===== src/rtl/priority_arbiter_rr_pkg.sv =====
// Shared types and constants for the fixed / round-robin priority arbiter.
// FSM state encoding and the values carried on the mode input.
package priority_arbiter_rr_pkg;

    typedef enum logic {
        StIdle  = 1'b0,
        StGrant = 1'b1
    } arb_state_e;

    localparam logic MODE_FIXED = 1'b0;
    localparam logic MODE_RR    = 1'b1;

endpackage


===== src/rtl/priority_arbiter_rr_pri_enc.sv =====
// Combinational priority encoder: reports the index of the highest set request bit.
// found is low, and idx is zero, when no bit is set.
module pri_enc_n
    import priority_arbiter_rr_pkg::*;
#(
    parameter int unsigned N = 8,
    localparam int unsigned W = (N > 1) ? $clog2(N) : 1
) (
    input  logic [N-1:0] req,
    output logic [W-1:0] idx,
    output logic         found
);

    // Later (higher) indices overwrite earlier ones, so the highest set bit wins.
    always_comb begin
        idx   = '0;
        found = 1'b0;
        for (int i = 0; i < N; i++) begin
            if (req[i]) begin
                idx   = W'(i);
                found = 1'b1;
            end
        end
    end

endmodule


===== src/rtl/priority_arbiter_rr.sv =====
// N-way arbiter with selectable fixed (highest index wins) or round-robin priority.
// Two-state FSM; every output is registered and a grant is held until ack or abandon.
module priority_arbiter_rr
    import priority_arbiter_rr_pkg::*;
#(
    parameter int unsigned N          = 8,
    parameter int unsigned W          = $clog2(N),
    parameter bit          RR_DEFAULT = 1'b0
) (
    input  logic         clk,
    input  logic         rst,
    input  logic [N-1:0] req,
    input  logic         mode,
    input  logic         ack,
    output logic [N-1:0] gnt,
    output logic [W-1:0] gnt_idx,
    output logic         v
);

    localparam logic [W-1:0] LastIdx = W'(N - 1);

    arb_state_e   state_q, state_d;
    logic [N-1:0] gnt_q, gnt_d;
    logic [W-1:0] idx_q, idx_d;
    logic [W-1:0] ptr_q, ptr_d;
    logic         v_q, v_d;
    logic         mode_q, mode_d;

    logic [N-1:0] hi_mask;
    logic [N-1:0] req_hi;
    logic [N-1:0] req_hi_rev;
    logic [N-1:0] req_rev;
    logic [W-1:0] fix_idx;
    logic [W-1:0] hi_idx_rev;
    logic [W-1:0] all_idx_rev;
    logic         fix_found;
    logic         hi_found;
    logic         all_found;
    logic [W-1:0] rr_idx;
    logic [W-1:0] win_idx;
    logic [W-1:0] next_ptr;
    logic         mode_eff;

    // Bit-reversal turns the highest-wins encoder into a lowest-wins search.
    always_comb begin
        hi_mask    = '0;
        req_hi_rev = '0;
        req_rev    = '0;
        for (int i = 0; i < N; i++) begin
            hi_mask[i] = (W'(i) >= ptr_q);
        end
        req_hi = req & hi_mask;
        for (int i = 0; i < N; i++) begin
            req_hi_rev[i] = req_hi[N-1-i];
            req_rev[i]    = req[N-1-i];
        end
    end

    pri_enc_n #(.N(N)) u_enc_fixed (
        .req   (req),
        .idx   (fix_idx),
        .found (fix_found)
    );

    pri_enc_n #(.N(N)) u_enc_rr_hi (
        .req   (req_hi_rev),
        .idx   (hi_idx_rev),
        .found (hi_found)
    );

    pri_enc_n #(.N(N)) u_enc_rr_wrap (
        .req   (req_rev),
        .idx   (all_idx_rev),
        .found (all_found)
    );

    // Decisions happen only in IDLE, where the live mode input is what counts.
    assign mode_eff = (state_q == StIdle) ? mode : mode_q;

    always_comb begin
        rr_idx = '0;
        if (hi_found) begin
            rr_idx = LastIdx - hi_idx_rev;
        end else if (all_found) begin
            rr_idx = LastIdx - all_idx_rev;
        end
        win_idx  = (mode_eff == MODE_RR) ? rr_idx : fix_idx;
        next_ptr = (win_idx == LastIdx) ? '0 : win_idx + W'(1);
    end

    always_comb begin
        state_d = state_q;
        gnt_d   = gnt_q;
        idx_d   = idx_q;
        ptr_d   = ptr_q;
        v_d     = v_q;
        mode_d  = mode_q;
        unique case (state_q)
            StIdle: begin
                mode_d = mode;
                if (fix_found) begin
                    state_d = StGrant;
                    gnt_d   = N'(1) << win_idx;
                    idx_d   = win_idx;
                    v_d     = 1'b1;
                    ptr_d   = next_ptr;
                end else begin
                    gnt_d = '0;
                    idx_d = '0;
                    v_d   = 1'b0;
                end
            end
            StGrant: begin
                // Release on ack or when the holder withdraws its request.
                if (ack || !req[idx_q]) begin
                    state_d = StIdle;
                    gnt_d   = '0;
                    idx_d   = '0;
                    v_d     = 1'b0;
                end
            end
            default: begin
                state_d = StIdle;
                gnt_d   = '0;
                idx_d   = '0;
                v_d     = 1'b0;
            end
        endcase
    end

    always_ff @(posedge clk) begin
        if (rst) begin
            state_q <= StIdle;
            gnt_q   <= '0;
            idx_q   <= '0;
            ptr_q   <= '0;
            v_q     <= 1'b0;
            mode_q  <= RR_DEFAULT;
        end else begin
            state_q <= state_d;
            gnt_q   <= gnt_d;
            idx_q   <= idx_d;
            ptr_q   <= ptr_d;
            v_q     <= v_d;
            mode_q  <= mode_d;
        end
    end

    assign gnt     = gnt_q;
    assign gnt_idx = idx_q;
    assign v       = v_q;

endmodule


===== config.mk =====
export PLATFORM = asap7
export DESIGN_NAME = priority_arbiter_rr
export DESIGN_NICKNAME = d
export VERILOG_FILES = /design/src/rtl/priority_arbiter_rr_pkg.sv /design/src/rtl/priority_arbiter_rr_pri_enc.sv /design/src/rtl/priority_arbiter_rr.sv
export SDC_FILE = /design/constraint.sdc
export NUM_CORES = 1
export LEC_CHECK = 0
export ABC_AREA = 0
export BUFFER_PORTS_ARGS = -buffer_cell BUFx4_ASAP7_75t_R
export CELL_PAD_IN_SITES_DETAIL_PLACEMENT = 0
export CELL_PAD_IN_SITES_GLOBAL_PLACEMENT = 1
export CORE_MARGIN = 1
export CORE_UTILIZATION = 44
export CORNER = TC
export CTS_CLUSTER_SIZE = 8
export DETAILED_ROUTE_END_ITERATION = 10
export HOLD_SLACK_MARGIN = 8.0
export PLACE_DENSITY_LB_ADDON = 0.1
export SLEW_MARGIN = 40
export SYNTH_ARGS = -nofsm -noshare
export SYNTH_HDL_FRONTEND = slang
export SYNTH_HIERARCHICAL = 1
export SYNTH_MINIMUM_KEEP_SIZE = 0
export SYNTH_SLANG_ARGS = --single-unit

===== constraint.sdc =====
# times in ps, capacitances in fF
create_clock -name clk -period 436 [get_ports clk]
set_clock_uncertainty 5 [all_clocks]
set_input_delay 43.6 -clock clk [delete_from_list [all_inputs] [get_ports clk]]
set_output_delay 43.6 -clock clk [all_outputs]
set_load 0.5 [all_outputs]

==> impl_metrics.csv <==
group,metric,value,unit
place,hpwlAfterDp,305,um
route,drc,0,
final_layout,nets,198,
yosys,synth_warnings,35,
yosys,yosysSeqAreaShare,25.9,%
clocking,holdBufCountCts,0,
route,routed_wl,381,um
timing,final-hold-violation-count,0,
route,drtAntennaViolNets,0,
final_layout,post-route-util,53.3,%
floorplan,num_rows,24,
worst_setup_path,cp_max_fo,8,
worst_setup_path,endpoint_kind,"flip-flop",
clocking,cts_tree,"done",
min_path,holdCritPathClass,"input pin to flip-flop",
clocking,cts_resized,0,
route,avgViaCountPerCell,6.09,
clocking,postCtsSetupBuffers,0,
timing,finalSetupTns,0,ps
timing,fin_crit_sh,91.9,%
timing,min_period,401,ps
clocking,clock_path_buffers,2,
yosys,syn_inst,164,
final_layout,syn_to_final_growth,18.1,%
timing,hold_ws,14.5,ps
power,p_leak,18.2,nW
route,drtPass1Iterations,4,
floorplan,dieWidth,8.59,um
final_layout,n_antenna_cell,0,
yosys,synth_seq_cells,17,
run_status,status,"complete, no violations",
timing,worst_pin_slew,89.2,ps
worst_setup_path,path_cells,"OA211x2, OR4x1, OR5x1, AO22x1, AO211x2, OR4x1, NAND2x2",
route,num_vias,1418,
grt,grt_pass1_wl,613,um
floorplan,coreArea,42.3,um2
place,gp_congestion,0.483,
clocking,cts.sinks,17,
place,port_buffers,23,
place,post-place-ws,35.4,ps
clocking,clkTransAtPathRegs,32,ps
timing,rsz0062_at_grt,"false",
run,maxCapViolations,0,
worst_setup_path,cp.required,468,ps
grt,grt_pass1_vias,1371,
grt,grt_use_total,6.35,%
grt,grt_start_max_net_pins,13,
clocking,htree_levels,1,
floorplan,die_area,73.8,um2
worst_setup_path,start_kind,"flip-flop",
timing,slew_headroom,72.1,%
worst_setup_path,slowest_stage,"DFFHQNx1",
worst_setup_path,crit_family,"simple AND/OR/NAND/NOR gates",
floorplan,die-height,8.59,um
worst_setup_path,crit_buf_inv,0,
yosys,synth_ff_type,"DFFHQNx1",
worst_setup_path,arrival,433,ps
timing,setup_slack,35.3,ps
power,power_density,6520,nW/um2
clocking,cts_made_buffers,3,
yosys,synth_area_per_cell,0.117,um2
timing,drv_slew,0,
worst_setup_path,path_class,"flip-flop to flip-flop",
clocking,root_buffer,"BUFx2",
grt,global_route.overflow_total,0,
route,avgRoutedWirePerCell,1.64,um
route,dr.first_iter.drc_count,20,
timing,setup_violations,0,
yosys,ys_async_sr_fraction,0,%
timing,fmax,2500,MHz
yosys,synthDistinctLibCells,35,
worst_setup_path,slowest_delay,76,ps
yosys,syn-num-nets,176,
final_layout,drive_gt1_share,36.2,%
yosys,syn_area,19.1,um2
clocking,insertion_delay,45,ps
floorplan,start_util,45.2,%
floorplan,boundaryPins,24,
worst_setup_path,crit_path_frequent_cell,"OR4x1",
power,ir_worst_vdd,1120,uV
[cell usage in the layout, fill, tap and decap left out, types with 2 or more instances in the layout]
master,n
INVx1,28
BUFx4,23
DFFHQNx1,17
OR3x1,12
NOR2x1,11
OA21x2,10
AND2x2,10
AND3x1,8
NAND2x1,8
AO21x1,7
OA211x2,6
AOI21x1,5
OR4x1,4
NAND2x2,3
OR2x2,3
AOI211x1,3
BUFx2,3
AO221x1,3
OR5x1,3
AND4x1,2
AO31x2,2
AO32x1,2
[per-layer routing]
layer / wire, um / track usage (%) / vias to the layer above
M7: 0 / 0 / -
M3: 199 / 14.1 / 49
M5: 9 / 2.36 / 0
M1: - / - / 613
M2: 151 / 12.4 / 743
M4: 20 / 1.54 / 13
M6: 0 / 0 / 0
[worst register-to-register path, stage by stage, from the launching register on]
cell and delay, ps:
DFFHQNx1 76, OA211x2 57, OR4x1 43, OR5x1 75, AO22x1 48, AO211x2 31, OR4x1 43, NAND2x2 15
[synthesized netlist by cell type, drive strengths merged (2+ instances only)]
library cell | count | area, um2
OR5 | 3 | 0.350
AO31 | 2 | 0.467
OR3 | 12 | 1.05
OR4 | 4 | 0.408
INV | 29 | 1.28
NAND2 | 11 | 1.14
AND3 | 8 | 0.700
AO32 | 2 | 0.233
AO21 | 7 | 0.612
OA21 | 10 | 1.02
AOI211 | 3 | 0.525
AND2 | 10 | 0.875
NOR2 | 11 | 0.962
OA211 | 6 | 0.700
AO221 | 3 | 0.437
BUF | 6 | 0.714
AOI21 | 5 | 0.583
AND4 | 2 | 0.204
DFFHQN | 17 | 4.96
OR2 | 4 | 0.437
[report_power, final]
| group | internal [W] | switching (W) | leakage (nW) | total (W) |
|---|---|---|---|---|
| combinational | 0.0000293 | 0.0000277 | 13.9 | 0.0000569 |
| sequential | 0.0000524 | 0.00000597 | 3.81 | 0.0000584 |
| clock | 0.0000167 | 0.0000152 | 0.512 | 0.0000319 |
| total | 0.0000984 | 0.0000488 | 18.2 | 0.000147 |
[layout make-up]
type / instances / area (um2)
Fill cell: 244 / 19.8
Multi-Input combinational cell: 112 / 12.2
Sequential cell: 17 / 4.96
Timing Repair Buffer: 23 / 2.35
Tap cell: 48 / 1.40
Inverter: 29 / 1.28
Clock buffer: 4 / 0.423
[kinds of logic (layout without fill, tap and decap cells)]
| logic type | count (synthesis) | count (layout) | synth area share [%] |
|---|---|---|---|
| XOR/XNOR | 1 | 1 | 0.838 |
| AO/OA/AOI/OAI | 44 | 44 | 29.1 |
| AND/OR/NAND/NOR | 67 | 67 | 33.7 |
| buffers and inverters | 35 | 56 | 10.4 |
| flip-flops | 17 | 17 | 25.9 |
[per-stage QoR]
step	instances	cell area [um2]	total power, W
after global routing	233	22.6	0.000152
after floorplan	164	19.1	0.000106
after detailed placement	229	22.2	0.000117
after CTS	233	22.6	0.000148
after global placement	229	22.2	0.000117
final	233	22.6	0.000147
[worst paths after layout]
kind	cells past startpoint	slack, ps	end	from
setup / recovery	7	35	gnt[2]	ptr_q[2]
hold / removal	2	14	gnt[4]	rst
setup reg to reg	7	35	gnt[2]	ptr_q[2]
hold reg to reg	2	58	gnt[2]	gnt[2]
[sequential cells by signal, indices dropped and copies added, names as in the netlist]
signal	count
gnt	8
gnt_idx	3
ptr_q	3
state_q	1
mode_q	1
v	1
Power figures use the tool's default switching activity.
